[config.mk]
export PLATFORM = ihp-sg13g2
export DESIGN_NAME = execute_sequencer
export DESIGN_NICKNAME = d
export VERILOG_FILES = /design/src/rtl/exec_ctrl_pkg.sv /design/src/rtl/md_watchdog.sv /design/src/rtl/execute_sequencer.sv
export SDC_FILE = /design/constraint.sdc
export NUM_CORES = 1
export LEC_CHECK = 0
export ABC_AREA = 0
export BUFFER_PORTS_ARGS = -buffer_cell sg13g2_buf_1
export CORE_MARGIN = 22
export CORE_UTILIZATION = 45
export CTS_CLUSTER_DIAMETER = 100
export DETAILED_ROUTE_END_ITERATION = 8
export PLACE_DENSITY = 0.76
export SLEW_MARGIN = 20
export SYNTH_ARGS = -nofsm -noshare
export SYNTH_HDL_FRONTEND = slang
export SYNTH_HIERARCHICAL = 1
export SYNTH_SLANG_ARGS = --single-unit
[constraint.sdc]
create_clock -name clk -period 1.8 [get_ports clk]
set_clock_uncertainty 0.1 [all_clocks]
set_input_delay 0.18 -clock clk [delete_from_list [all_inputs] [get_ports clk]]
set_output_delay 0.18 -clock clk [all_outputs]
set_load 0.005 [all_outputs]
[src/rtl/exec_ctrl_pkg.sv]
// Shared types and default constants for the execute-stage sequencer.
package exec_ctrl_pkg;
  typedef enum logic [1:0] {IDLE, EXEC, MULDIV, OUT} state_e;

  localparam int XLEN_DEF       = 64;
  localparam int MD_TIMEOUT_DEF = 80;
  localparam int CNT_W_DEF      = 8;
endpackage

[src/rtl/md_watchdog.sv]
// Mul/div cycle counter with saturation and a sticky timeout error.
module md_watchdog #(
  parameter int MD_TIMEOUT = 80,
  parameter int CNT_W      = 8
) (
  input  logic clk,
  input  logic reset,
  input  logic clear,
  input  logic enable,
  output logic timeout,
  output logic error
);
  localparam logic [CNT_W-1:0] LIMIT = CNT_W'(MD_TIMEOUT);

  logic [CNT_W-1:0] cnt;

  // Fires on the cycle whose increment brings the count to the limit,
  // so a mul/div gets exactly MD_TIMEOUT cycles before being cut off.
  assign timeout = enable && (cnt == LIMIT - 1'b1);

  always_ff @(posedge clk or posedge reset) begin
    if (reset) begin
      cnt   <= '0;
      error <= 1'b0;
    end else begin
      if (clear)
        cnt <= '0;
      else if (enable && cnt != LIMIT)
        cnt <= cnt + 1'b1;
      if (timeout)
        error <= 1'b1;
    end
  end
endmodule

[src/rtl/execute_sequencer.sv]
// Execute-stage control: decode handshake, executor enable, mul/div
// sequencing, jump redirect/flush and result hold toward memory.
module execute_sequencer
  import exec_ctrl_pkg::*;
#(
  parameter int XLEN       = XLEN_DEF,
  parameter int MD_TIMEOUT = MD_TIMEOUT_DEF,
  parameter int CNT_W      = CNT_W_DEF
) (
  input  logic            clk,
  input  logic            reset,
  input  logic            id_valid,
  output logic            id_ready,
  input  logic            id_is_muldiv,
  output logic            exe_enable,
  input  logic            exe_done,
  input  logic            exe_jump_taken,
  input  logic [XLEN-1:0] exe_target,
  output logic            md_start,
  input  logic            md_done,
  output logic            ex_valid,
  input  logic            ex_ready,
  output logic            redirect_valid,
  output logic [XLEN-1:0] redirect_pc,
  output logic            flush_upstream,
  output logic            md_error,
  output logic            busy
);
  state_e state, state_nxt;
  logic   jump_q, md_first, md_clear, md_en, md_timeout, redirect;

  // jump_q is only set by an EXEC latch and cleared in the first OUT cycle,
  // so this is a single-cycle pulse per taken jump.
  assign redirect       = (state == OUT) && jump_q;
  assign redirect_valid = redirect;
  assign flush_upstream = redirect;
  assign busy           = (state != IDLE);
  assign md_en          = (state == MULDIV) && !md_done;

  md_watchdog #(.MD_TIMEOUT(MD_TIMEOUT), .CNT_W(CNT_W)) u_wdog (
    .clk    (clk),
    .reset  (reset),
    .clear  (md_clear),
    .enable (md_en),
    .timeout(md_timeout),
    .error  (md_error)
  );

  always_comb begin
    state_nxt  = state;
    id_ready   = 1'b0;
    exe_enable = 1'b0;
    md_start   = 1'b0;
    ex_valid   = 1'b0;
    case (state)
      IDLE: begin
        id_ready = 1'b1;
        if (id_valid) state_nxt = id_is_muldiv ? MULDIV : EXEC;
      end
      EXEC: begin
        exe_enable = 1'b1;
        if (exe_done) state_nxt = OUT;
      end
      MULDIV: begin
        md_start = md_first;
        if (md_done || md_timeout) state_nxt = OUT;
      end
      OUT: begin
        ex_valid = 1'b1;
        if (ex_ready) begin
          if (id_valid && !redirect) begin
            id_ready  = 1'b1;
            state_nxt = id_is_muldiv ? MULDIV : EXEC;
          end else begin
            state_nxt = IDLE;
          end
        end
      end
      default: state_nxt = IDLE;
    endcase
    md_clear = (state != MULDIV) && (state_nxt == MULDIV);
  end

  always_ff @(posedge clk or posedge reset) begin
    if (reset) begin
      state       <= IDLE;
      jump_q      <= 1'b0;
      md_first    <= 1'b0;
      redirect_pc <= '0;
    end else begin
      state    <= state_nxt;
      md_first <= md_clear;
      if (state == EXEC && exe_done) begin
        jump_q      <= exe_jump_taken;
        redirect_pc <= exe_target;
      end else if (redirect || state == MULDIV) begin
        jump_q <= 1'b0;
      end
    end
  end
endmodule

Word-level counts from Yosys, hierarchy flattened
Cells that the tools add are included.
{"block": "word_totals", "reg_bits": 77, "in_bits": 72, "output_inout_bits": 72}
{"block": "op_classes", "add_sub_neg": 1, "n_eq_ne": 7, "mux": 17, "n_reduce_logical": 15}
{"op": "$mux 8", "count": 2}
{"op": "$mux 2", "count": 6}
{"op": "$add 8x1->8 const B", "count": 1}
{"op": "$eq 8x7->1 const B", "count": 1}
{"op": "$ne 8x7->1 const B", "count": 1}
{"op": "$pmux 2 s4", "count": 1}
{"op": "$logic_and 1x1->1", "count": 7}
{"op": "$mux 1", "count": 7}
{"op": "$eq 2x2->1 const B", "count": 3}
{"op": "$reduce_bool 2->1", "count": 3}
{"op": "$eq 2x1->1 const B", "count": 1}
{"op": "$logic_not 1->1", "count": 2}
{"op": "$logic_not 2->1", "count": 1}
{"op": "$logic_or 1x1->1", "count": 2}
{"op": "$ne 2x2->1 const B", "count": 1}
{"op": "$pmux 1 s2", "count": 1}

Depth between registers and ports, before layout
Gate-level depths: netlist of the first run.
{"block": "logic_depth", "depth_word": 10, "depth_mapped": 8, "mapped_depth_nobuf": 8}

By module
Netlist of the first run, hierarchy kept.
{"module": "execute_sequencer", "n_inst": 1, "cells_per_inst": 168, "area_each_um2": 4915.2, "seq_area_each_um2": 3331.2}
{"module": "md_watchdog", "n_inst": 1, "cells_per_inst": 46, "area_each_um2": 829.2, "seq_area_each_um2": 440.9}

Worst setup path before layout of the first run
Ideal clock, no wire load.
{"block": "synth_path", "path_kind": "reg2reg", "startpoint": "reg state[1]", "endpoint": "reg state[0]", "setup_ns": 0.127, "arrival_time_ns": 1.133, "t_required_ns": 1.573, "path_slack_ns": 0.440, "stages_incl_launch_ff": 9, "path_buffers": 0, "cell_sequence": "dfrbpq_1 inv_1 nor3_1 and4_2 and2_1 and2_1 o21ai_1 mux2_1 o21ai_1"}
{"block": "synth_between", "elab_cells_between_ends": 14, "cone_classes": "3 x eq/ne; 4 x mux; 7 x reduce/logical"}
{"item": "start, declared", "line": "execute_sequencer.sv:29", "rtl": "state_e state, state_nxt;"}
{"item": "start signal, assigned", "line": "execute_sequencer.sv:91", "rtl": "state <= state_nxt;"}
{"item": "$eq 2x2->1", "line": "execute_sequencer.sv:38", "rtl": "assign md_en = (state == MULDIV) && !md_done;"}
{"item": "$logic_and 1x1->1", "line": "execute_sequencer.sv:38"}
{"item": "via md_en", "line": "execute_sequencer.sv:30", "rtl": "logic jump_q, md_first, md_clear, md_en, md_timeout, redirect;"}
{"item": "$logic_and 1x1->1", "line": "md_watchdog.sv:19", "rtl": "assign timeout = enable && (cnt == LIMIT - 1'b1);"}
{"item": "via md_timeout", "line": "execute_sequencer.sv:30"}
{"item": "$logic_or 1x1->1", "line": "execute_sequencer.sv:66", "rtl": "if (md_done || md_timeout) state_nxt = OUT;"}
{"item": "$mux 2", "line": "execute_sequencer.sv:66"}
{"item": "$pmux 2 s4", "line": "execute_sequencer.sv:55", "rtl": "case (state)"}
{"item": "via state_nxt[0]", "line": "execute_sequencer.sv:29"}
The timed path passes the listed nets, and every way through them passes these cells.
A chain may end at the register's enable or synchronous reset.

Final worst setup path of the first run
Ends and elaborated chain as after synthesis.

==> summary.txt, run 1 <==
STA
  – Final slew viol count: 0
  – Fmax: 674 MHz
  – Period Utilization, post-route: 82.4%
  – RSZ-0062 raised after global routing: false
  – Pins over their fanout limit: 1
  – # setup viols final: 0
  – Post-layout min period: 1.48 ns
  – Final Hold Viols: 0
  – Slew at the pin with the worst max-slew slack: 0.314 ns
  – Slew margin rel.: 87.5%
  – Setup total negative slack: 0 ns

Floorplanning
  – N_taps: 0
  – Core ar.: 12400 sq um
  – Die footprint: 24600 sq um
  – Starting Density: 46.5%
  – Row Count: 29
  – Height of the die: 157 microns
  – Die W: 157 microns
  – Top-Level Pins: 144

Routing
  – Initial DRT Pass Iterations: 4
  – DRC viols: 0
  – Vias/cell: 5.42
  – Final wirelength: 14100 microns
  – Vias: 2490
  – Initial drt markers: 154
  – Final ANT Viol Nets: 0
  – Avg WL per Cell: 30.6 microns

Min path
  – Hold/Removal Path Class: in -> reg

Place
  – DP Wirelength: 9490 microns
  – RD Place Congestion: 0.592
  – Number of placed cells counting well taps: 369
  – IO buf count: 143

Worst setup path
  – Startpoint types: flip-flop
  – Critical Path AT: 1.59 ns
  – Worst R2R Path Depth: 8
  – Setup crit start: state[1]$_DFF_PP0_
  – Worst setup path category: reg -> reg
  – CP Max Fanout: 7
  – Reg-to-reg slack, setup: 0.32 ns
  – Required time of the critical path: 1.90 ns
  – R2r startpoint: state[1]$_DFF_PP0_
  – Crit path to: state[0]$_DFF_PP0_
  – Reg-to-Reg End: state[0]$_DFF_PP0_
  – Critical Path Sink Type: flip-flop

Synthesis
  – Mapped Area: 5740 sq um
  – Yosys cell types: 27
  – Synth Net Count: 286
  – Post-Syn Instances: 214
  – Seq/Total Area, Yosys: 65.7%
  – Avg Cell Area, Syn: 26.8 sq um
  – YS warnings: 4
  – #FFs+latches synth: 77

Final layout
  – Final cell count without fillers: 459
  – Nets: 530
  – Layout fillers: 531
  – Diode count: 0
  – Fraction of layout cells with a size suffix above 1: 5.01%
  – P&R area growth vs syn: 45.0%

Status
  – Outcome: complete, but fails checks
  – Violated checks: max-fanout violations

Global route
  – GR Overflow Total: 0
  – Largest net degree at the start of global routing: 17
  – First-pass GRT wire length: 20700 microns
  – Total GRT Usage: 7.95%
  – Initial antenna violation count: 0
  – Vias in the first global route: 2717

Clock tree
  – Postcts setup bufs: 0
  – CTS tree: built
  – Clock root buffer: buf_4
  – H-tree Lvls: 4
  – Clk slew on worst S/H paths: 0.03 ns
  – Cts repair resizes: 0
  – CTS Buf Count: 17
  – Hold bufs inserted after CTS: 70
  – Worst skew pair latency: 0.33 ns
  – Max Buffers Root-to-Sink: 2
  – Clock sinks: 77

Pwr
  – Maximum VDD drop: 7.60 mV
  – P per Cell Area: 744 nW/um^2
  – Leakage: 330 nW

Job
  – Max cap viols: 0
-- kinds of logic (layout without fill, tap and decap cells) --
kind of cell / count (synthesis) / count (layout) / synth area share (%)
and+or+nand+nor: 42 / 42 / 6.73
DFF: 77 / 77 / 65.7
AOI/OAI and AO/OA: 5 / 5 / 0.948
muxes: 70 / 70 / 22.1
buffers and inverters: 16 / 261 / 3.54
xor gates and xnor gates: 4 / 4 / 1.01
-- layout by cell type, fill, tap and decap left out, types with 3 or more instances in the layout --
| cell | instances |
|---|---|
| and2_1 | 6 |
| buf_1 | 161 |
| buf_8 | 16 |
| dfrbpq_1 | 77 |
| dlygate4sd3_1 | 70 |
| inv_1 | 10 |
| mux2_1 | 70 |
| nand2_1 | 3 |
| nand3_1 | 4 |
| nor2_1 | 10 |
| nor2b_1 | 5 |
| nor3_1 | 4 |
-- critical path, cell delays in order, from the launching register on --
cell	delay, ns
dfrbpq_1	0.25
inv_1	0.07
nor3_1	0.22
and4_2	0.28
and2_1	0.13
and2_1	0.09
o21ai_1	0.05
mux2_1	0.12
o21ai_1	0.04
-- area by class of cell --
type                    count  area (sq um)  area share [%]
clock inverters             3          16.3           0.196
clock buffers              17           392            4.70
flip-flops and latches     77          3770            45.3
multi-input cells         121          1770            21.2
repair buffers            234          2340            28.1
inverters                   7          38.1           0.457
-- registers in the layout, summed over array words and instances (netlist names) --
register	cells
redirect_pc	64
u_wdog/cnt	8
state	2
jump_q	1
md_first	1
u_wdog/error	1
-- synthesized netlist by cell type --
library cell | instances | area (sq um)
nand4_1 | 1 | 10.9
buf_2 | 1 | 9.07
buf_8 | 6 | 142
nor2b_1 | 5 | 45.4
nor3_1 | 4 | 36.3
a221oi_1 | 1 | 14.5
or4_1 | 1 | 14.5
mux2_1 | 70 | 1270
dfrbpq_1 | 77 | 3770
buf_1 | 2 | 14.5
nor2b_2 | 1 | 12.7
inv_1 | 7 | 38.1
a21oi_1 | 1 | 9.07
nand2_1 | 3 | 21.8
xor2_1 | 2 | 29.0
nor2_1 | 10 | 72.6
a21o_1 | 1 | 12.7
and3_1 | 1 | 12.7
nand2b_1 | 2 | 18.1
o21ai_1 | 2 | 18.1
nand2_2 | 1 | 10.9
and4_2 | 1 | 16.3
nand3b_1 | 1 | 12.7
and2_1 | 6 | 54.4
nor4_1 | 1 | 10.9
xnor2_1 | 2 | 29.0
nand3_1 | 4 | 36.3
-- routing by layer --
| metal | routed length [microns] | global-route usage, % | vias to the layer above | part of all wire [%] |
|---|---|---|---|---|
| Metal4 | 413 | 0.571 | 0 | 2.9 |
| Metal1 | - | - | 1294 | - |
| Metal3 | 5700 | 11.3 | 51 | 41 |
| Metal5 | 0 | 0 | - | 0 |
| Metal2 | 7940 | 21.2 | 1145 | 56 |
-- how the worst min path moves through the flow --
stage                                   startpoint                         to  slack (ns)  depth (start not counted)
after floorplan           u_wdog/error$_DFFE_PP0P_   u_wdog/error$_DFFE_PP0P_        0.17                          1
after global placement    u_wdog/error$_DFFE_PP0P_   u_wdog/error$_DFFE_PP0P_        0.18                          1
after detailed placement  u_wdog/error$_DFFE_PP0P_   u_wdog/error$_DFFE_PP0P_        0.18                          1
after CTS                                  md_done  u_wdog/cnt[0]$_DFFE_PP0P_        0.02                          4
after global routing                       md_done  u_wdog/cnt[0]$_DFFE_PP0P_        0.02                          4
final                                      md_done  u_wdog/cnt[0]$_DFFE_PP0P_        0.03                          4
-- report_power, final --
part           internal [W]  switching [W]
sequential          0.00338       0.000278
combinational      0.000859       0.000569
clock              0.000674       0.000431
-- through the flow --
stage	hold WS (ns)	utilization, %	setup slack, ns	power (W)	instance area [sq um]
after global routing	0.0220	67.4	0.197	0.00649	8330
final	0.0265	67.4	0.317	0.00619	8330
after floorplan	0.173	-	0.124	0.00439	5740
after global placement	0.177	54.8	0.352	0.00496	6780
after CTS	0.0216	67.4	0.311	0.00621	8330
after detailed placement	0.176	54.8	0.332	0.00499	6780
Note: power is estimated with default switching activity, not from simulation.
==> inputs of run 2 (changes only) <==
- clock period: 1.8 -> 1.5 ns (I/O delays scaled with it)
==> run 2 against run 1 <==
Against the previous run: the run still ends with max-fanout violations unresolved; clock power up 20%; maximum frequency up 8.5%; core utilization up 0.70 points; final area up 1.0%; critical endpoint unchanged.
==> summary.txt, run 2 (synthesized netlist as in run 1, its figures left out) <==
Worst setup path
  – R2r startpoint: state[1]$_DFF_PP0_ (unchanged)
  – Critical Path Sink Type: flip-flop (unchanged)
  – Required time of the critical path: 1.60 ns (was 1.90 ns)
  – Worst setup path category: reg -> reg (unchanged)
  – Critical Path AT: 1.47 ns (was 1.59 ns)
  – Worst R2R Path Depth: 8 (unchanged)
  – Reg-to-reg slack, setup: 0.13 ns (was 0.32 ns)
  – CP Max Fanout: 7 (unchanged)
  – Reg-to-Reg End: state[0]$_DFF_PP0_ (unchanged)
  – Startpoint types: flip-flop (unchanged)

Routing
  – Vias/cell: 5.47 (was 5.42)
  – DR WL Metal4: 443 microns (was 413 microns)
  – Vias: 2565 (was 2490)
  – Final ANT Viol Nets: 0 (unchanged)
  – Metal3 wire length: 6450 microns (was 5700 microns)
  – Initial drt markers: 124 (was 154)
  – Wl on Metal2: 7740 microns (was 7940 microns)
  – Final wirelength: 14600 microns (was 14100 microns)
  – DRC viols: 0 (unchanged)
  – Initial DRT Pass Iterations: 4 (unchanged)
  – Avg WL per Cell: 31.2 microns (was 30.6 microns)

Global route
  – Vias in the first global route: 2822 (was 2717)
  – Initial antenna violation count: 0 (unchanged)
  – First-pass GRT wire length: 21300 microns (was 20700 microns)
  – GR Overflow Total: 0 (unchanged)
  – Total GRT Usage: 8.19% (was 7.95%)
  – Largest net degree at the start of global routing: 17 (unchanged)

Pwr
  – Logic gate share of total power: 23.5% (was 23.1%)
  – Leakage: 329 nW (was 330 nW)
  – Switching Share: 21.0% (was 20.6%)
  – P per Cell Area: 890 nW/um^2 (was 744 nW/um^2)
  – P_int: 0.00592 W (was 0.00492 W)
  – Clock share of power: 17.7% (was 17.8%)
  – Sw Pwr: 0.00157 W (was 0.00128 W)
  – Maximum VDD drop: 11.1 mV (was 7.60 mV)
  – Flop pwr share: 58.8% (was 59.1%)

STA
  – Slew margin rel.: 91.1% (was 87.5%)
  – Fmax: 731 MHz (was 674 MHz)
  – Post-layout min period: 1.37 ns (was 1.48 ns)
  – Final WS setup: 0.133 ns (was 0.317 ns)
  – Hold WS: 0.0435 ns (was 0.0265 ns)
  – # setup viols final: 0 (unchanged)
  – RSZ-0062 raised after global routing: false (unchanged)
  – Final Hold Viols: 0 (unchanged)
  – Setup total negative slack: 0 ns (unchanged)
  – Pins over their fanout limit: 1 (unchanged)
  – Final slew viol count: 0 (unchanged)
  – Slew at the pin with the worst max-slew slack: 0.224 ns (was 0.314 ns)
  – Period Utilization, post-route: 91.2% (was 82.4%)

Floorplanning
  – Starting Density: 46.5% (unchanged)
  – Core ar.: 12400 sq um (unchanged)
  – Height of the die: 157 microns (unchanged)
  – Row Count: 29 (unchanged)
  – Die footprint: 24600 sq um (unchanged)
  – Top-Level Pins: 144 (unchanged)
  – Die W: 157 microns (unchanged)
  – N_taps: 0 (unchanged)

Place
  – DP Wirelength: 9830 microns (was 9490 microns)
  – RD Place Congestion: 0.579 (was 0.592)
  – Post-Place Setup Slack: 0.0821 ns (was 0.332 ns)
  – IO buf count: 143 (unchanged)

Final layout
  – Reg with most FFs: redirect_pc (unchanged)
  – Fraction of layout cells with a size suffix above 1: 5.97% (was 5.01%)
  – Max reg flops: 64 (unchanged)
  – Commonest non-fill, non-tap cells in the layout: buf_1, dfrbpq_1, mux2_1, dlygate4sd3_1, buf_8 (unchanged)
  – Multi-input gate area: 1780 sq um (was 1770 sq um)
  – Diode count: 0 (unchanged)
  – Nets: 540 (was 530)
  – Largest regs: redirect_pc (64), u_wdog/cnt (8), state (2) (unchanged)
  – Flip-flop and latch area: 3770 sq um (unchanged)
  – Layout fillers: 505 (was 531)
  – Commonest non-fill, non-tap cell in the layout: buf_1 (unchanged)
  – P&R area growth vs syn: 46.6% (was 45.0%)

Clock tree
  – CTS Buf Count: 17 (unchanged)
  – H-tree Lvls: 4 (unchanged)
  – Worst skew pair latency: 0.33 ns (about the same)
  – Max Buffers Root-to-Sink: 2 (unchanged)
  – CTS tree: built (unchanged)
  – Clk slew on worst S/H paths: 0.03 ns (about the same)
  – Clock root buffer: buf_4 (unchanged)
  – Clock sinks: 77 (unchanged)
  – Postcts setup bufs: 0 (unchanged)

Status
  – Violated checks: max-fanout violations (unchanged)
  – Outcome: complete, but fails checks (unchanged)

Min path
  – Hold EP: md_first$_DFF_PP0_ (was u_wdog/cnt[0]$_DFFE_PP0P_)
  – Worst hold start: id_is_muldiv (was md_done)
  – Hold/Removal Path Class: in -> reg (unchanged)
  – WHS Path Cells: 4 (unchanged)

Job
  – Max cap viols: 0 (unchanged)
## run 2: worst max path at each step
| stage | startpoint | end | slack, ns | cells past startpoint |
|---|---|---|---|---|
| global route | state[1]$_DFF_PP0_ | state[0]$_DFF_PP0_ | 0.06 | 8 |
| floorplan | state[1]$_DFF_PP0_ | state[0]$_DFF_PP0_ | 0.14 | 8 |
| global placement | state[1]$_DFF_PP0_ | state[0]$_DFF_PP0_ | 0.18 | 8 |
| detailed placement | state[1]$_DFF_PP0_ | state[0]$_DFF_PP0_ | 0.08 | 8 |
| finish | state[1]$_DFF_PP0_ | state[0]$_DFF_PP0_ | 0.13 | 8 |
| CTS | state[1]$_DFF_PP0_ | state[0]$_DFF_PP0_ | 0.08 | 8 |
## run 2: power groups by stage
stage	Combinational, W	Sequential, W	Clock [W]
final	0.00176	0.00441	0.00132
after CTS	0.00175	0.00439	0.00134
after global placement	0.00159	0.00438	0
after detailed placement	0.00161	0.00441	0
after global routing	0.00193	0.00448	0.00143
after floorplan	0.000881	0.00438	0
## run 2: layer usage
layer   global-route usage [%]  share of wire [%]  up-vias
Metal4                   0.571                3.0        0
Metal1                       -                  -     1321
Metal3                    12.5                 44       44
Metal2                    20.7                 53     1200
Metal5                       0                  0        -
## run 2: area by class of cell
type / instances / share of cell area (%)
multi-input combinational: 121 / 21.1
clock buffer: 17 / 4.66
clock inverter: 3 / 0.194
timing repair buffer: 244 / 28.8
sequential: 77 / 44.8
inverter: 7 / 0.474
## run 2: critical path, cell delays in order (launching register included)
cell      delay (ns)
dfrbpq_1        0.25
inv_1           0.08
nor3_2          0.11
and4_2          0.25
and2_1          0.14
and2_1          0.10
o21ai_1         0.06
mux2_1          0.12
o21ai_1         0.04
## run 2: metrics by stage
stage | util (%) | power [W] | std cells | area [sq um]
after floorplan | - | 0.00526 | 214 | 5750
after global placement | 55.5 | 0.00597 | 379 | 6860
after detailed placement | 55.5 | 0.00602 | 379 | 6860
after CTS | 68.0 | 0.00748 | 469 | 8410
after global routing | 68.1 | 0.00784 | 469 | 8420
final | 68.1 | 0.00749 | 469 | 8420
## run 2: timing repair
item / in CTS / in global routing
resized for setup: 0 / 1
hold buffers: 70 / 0
endpoints found under the setup margin: 0 / 1
endpoints found under the hold margin: 69 / 0
==> inputs of run 3 (changes only) <==
- CORE_UTILIZATION: 45 -> 49
- MAX_ROUTING_LAYER: unset -> Metal4
- PLACE_DENSITY: 0.76 -> 0.82
==> run 3 against run 2 <==
Against the previous run: the flow still finishes with violations (max-fanout violations); power grew 0.20%; setup slack lost 0.032 ns; global-route usage grew 4.1 points; sequential share of layout area grew 0.31 points; sequential cell count is the same; core utilization grew 5.1 points; critical path depth is the same; largest cell class unchanged; largest power group unchanged.
==> summary.txt, run 3 (synthesized netlist as in run 1, its figures left out) <==
Clock tree
  – Clock root buffer: buf_4 (unchanged)
  – Worst skew pair latency: 0.33 ns (about the same)
  – Max Buffers Root-to-Sink: 2 (unchanged)
  – Clk slew on worst S/H paths: 0.03 ns (about the same)
  – Clock sinks: 77 (unchanged)
  – Cts repair resizes: 0 (unchanged)
  – CTS tree: built (unchanged)
  – H-tree Lvls: 4 (unchanged)
  – CTS Buf Count: 17 (unchanged)

Routing
  – Final wirelength: 14800 microns (was 14600 microns)
  – Initial DRT Pass Iterations: 4 (unchanged)
  – Vias: 2563 (was 2565)
  – DRC viols: 0 (unchanged)
  – Final ANT Viol Nets: 0 (unchanged)
  – Vias/cell: 5.56 (was 5.47)
  – Initial drt markers: 141 (was 124)
  – Avg WL per Cell: 32.2 microns (was 31.2 microns)

Final layout
  – Commonest non-fill, non-tap cells in the layout: buf_1, dfrbpq_1, mux2_1, dlygate4sd3_1, buf_8 (unchanged)
  – Layout fillers: 426 (was 505)
  – Fraction of layout cells with a size suffix above 1: 6.07% (was 5.97%)
  – Largest regs: redirect_pc (64), u_wdog/cnt (8), state (2) (unchanged)
  – Commonest non-fill, non-tap cell in the layout: buf_1 (unchanged)
  – Nets: 532 (was 540)
  – Max reg flops: 64 (unchanged)
  – Reg with most FFs: redirect_pc (unchanged)
  – P&R area growth vs syn: 45.5% (was 46.6%)
  – Diode count: 0 (unchanged)
  – Finished Core Util: 73.1% (was 68.1%)

Floorplanning
  – Die footprint: 23200 sq um (was 24600 sq um)
  – Top-Level Pins: 144 (unchanged)
  – Row Count: 28 (was 29)
  – Height of the die: 152 microns (was 157 microns)
  – Die W: 152 microns (was 157 microns)
  – N_taps: 0 (unchanged)
  – Core ar.: 11400 sq um (was 12400 sq um)
  – Starting Density: 50.3% (was 46.5%)

STA
  – Final WS setup: 0.101 ns (was 0.133 ns)
  – Pins over their fanout limit: 1 (unchanged)
  – Final slew viol count: 0 (unchanged)
  – Post-layout min period: 1.40 ns (was 1.37 ns)
  – Period Utilization, post-route: 93.3% (was 91.2%)
  – Setup total negative slack: 0 ns (unchanged)
  – Slew margin rel.: 90.1% (was 91.1%)
  – Fmax: 715 MHz (was 731 MHz)
  – Slew at the pin with the worst max-slew slack: 0.248 ns (was 0.224 ns)
  – RSZ-0062 raised after global routing: false (unchanged)
  – Hold WS: 0.0143 ns (was 0.0435 ns)
  – # setup viols final: 0 (unchanged)
  – Final Hold Viols: 0 (unchanged)

Min path
  – Hold/Removal Path Class: in -> async (was in -> reg)

Place
  – Post-Place Setup Slack: 0.124 ns (was 0.0821 ns)
  – DP Wirelength: 10100 microns (was 9830 microns)
  – RD Place Congestion: 0.778 (was 0.579)
  – IO buf count: 143 (unchanged)

Pwr
  – P_int: 0.00592 W (about the same)
  – Total power draw: 0.00751 W (was 0.00749 W)
  – Maximum VDD drop: 11.6 mV (was 11.1 mV)
  – Logic gate share of total power: 23.6% (was 23.5%)
  – Leakage: 276 nW (was 329 nW)
  – Clock share of power: 17.7% (about the same)
  – Sw Pwr: 0.00159 W (was 0.00157 W)
  – Flop pwr share: 58.7% (was 58.8%)
  – Switching Share: 21.1% (was 21.0%)
  – P per Cell Area: 898 nW/um^2 (was 890 nW/um^2)

Global route
  – Routing usage on Metal4: 0.471% (was 0.571%)
  – GRT Metal3 Usage: 13.0% (was 12.5%)
  – GR Overflow Total: 0 (unchanged)
  – Metal2 usage: 23.2% (was 20.7%)
  – Largest net degree at the start of global routing: 17 (unchanged)
  – Initial antenna violation count: 0 (unchanged)
  – Most Crowded Layer GR: Metal2 (unchanged)
  – First-pass GRT wire length: 21900 microns (was 21300 microns)
  – Total GRT Usage: 12.3% (was 8.19%)
  – Vias in the first global route: 2791 (was 2822)

Worst setup path
  – Slowest stage delay, CP: 0.26 ns (was 0.25 ns)
  – Sum of buffers and inverters on the critical path: 1 (unchanged)
  – Worst setup path category: reg -> reg (unchanged)
  – Critical path cell sequence: inv_1 -> nor3_1 -> and4_2 -> and2_1 -> and2_1 -> o21ai_1 -> mux2_1 -> o21ai_1 (was inv_1 -> nor3_2 -> and4_2 -> and2_1 -> and2_1 -> o21ai_1 -> mux2_1 -> o21ai_1)
  – Startpoint types: flip-flop (unchanged)
  – CP Max Fanout: 7 (unchanged)
  – CP max stage cell: and4_2 (was dfrbpq_1)
  – Critical Path AT: 1.50 ns (was 1.47 ns)
  – R2r startpoint: state[1]$_DFF_PP0_ (unchanged)
  – CP delay by family, top: simple AND/OR/NAND/NOR gates (unchanged)
  – Required time of the critical path: 1.60 ns (about the same)
  – Setup crit start: state[1]$_DFF_PP0_ (unchanged)
  – Critical Path Sink Type: flip-flop (unchanged)

Status
  – Violated checks: max-fanout violations (unchanged)
  – Outcome: complete, but fails checks (unchanged)

Job
  – Max cap viols: 0 (unchanged)
-- run 3: changes by cell type in the layout (fill, tap and decap cells not counted), sizes merged --
cell	previous run	this run
buf	191	184
dlygate4sd3	70	69
-- run 3: power groups by stage --
stage	sequential, W	clock [W]	combinational [W]
6_report	0.00441	0.00133	0.00177
4_1_cts	0.00439	0.00134	0.00177
5_1_grt	0.00448	0.00142	0.00193
2_1_floorplan	0.00438	0	0.000881
3_3_place_gp	0.00438	0	0.00158
3_5_place_dp	0.00441	0	0.00163
-- run 3: metal layers --
| metal | vias to the layer above | wire (microns) |
|---|---|---|
| Metal5 | - | 0 |
| Metal3 | 34 | 6290 |
| Metal2 | 1227 | 8290 |
| Metal4 | 0 | 265 |
| Metal1 | 1302 | - |
-- run 3: cell type report --
| type | count | area [sq um] | area share, % |
|---|---|---|---|
| clock buffers | 17 | 392 | 4.69 |
| clock inverters | 3 | 16.3 | 0.195 |
| inverters | 7 | 39.9 | 0.477 |
| multi-input cells | 121 | 1770 | 21.2 |
| flip-flops and latches | 77 | 3770 | 45.1 |
| repair buffers | 236 | 2370 | 28.4 |
-- run 3: final timing paths --
check,to,cells after the start,slack [ns]
worst min-delay path,u_wdog/error$_DFFE_PP0P_,2,0.01
worst min register to register,u_wdog/error$_DFFE_PP0P_,1,0.19
min in group clk,md_first$_DFF_PP0_,4,0.05
worst max-delay path,state[0]$_DFF_PP0_,8,0.10
max in group asynchronous,redirect_pc[21]$_DFFE_PP0P_,4,0.83
worst max register to register,state[0]$_DFF_PP0_,8,0.10
-- run 3: worst register-to-register path, stage by stage, from the launching register on --
cell and delay (ns):
dfrbpq_1 0.25, inv_1 0.07, nor3_1 0.14, and4_2 0.26
and2_1 0.13, and2_1 0.10, o21ai_1 0.06, mux2_1 0.12
o21ai_1 0.04
-- run 3: per-stage QoR --
stage | instances | cell area [sq um]
after floorplan | 214 | 5750
after global placement | 372 | 6830
after detailed placement | 372 | 6830
after CTS | 461 | 8360
after global routing | 461 | 8360
final | 461 | 8360
-- run 3: what timing repair did --
item	CTS	global route
hold buffers	69	0
setup endpoints to repair	0	0
hold endpoints to repair	67	0
setup buffers	0	0
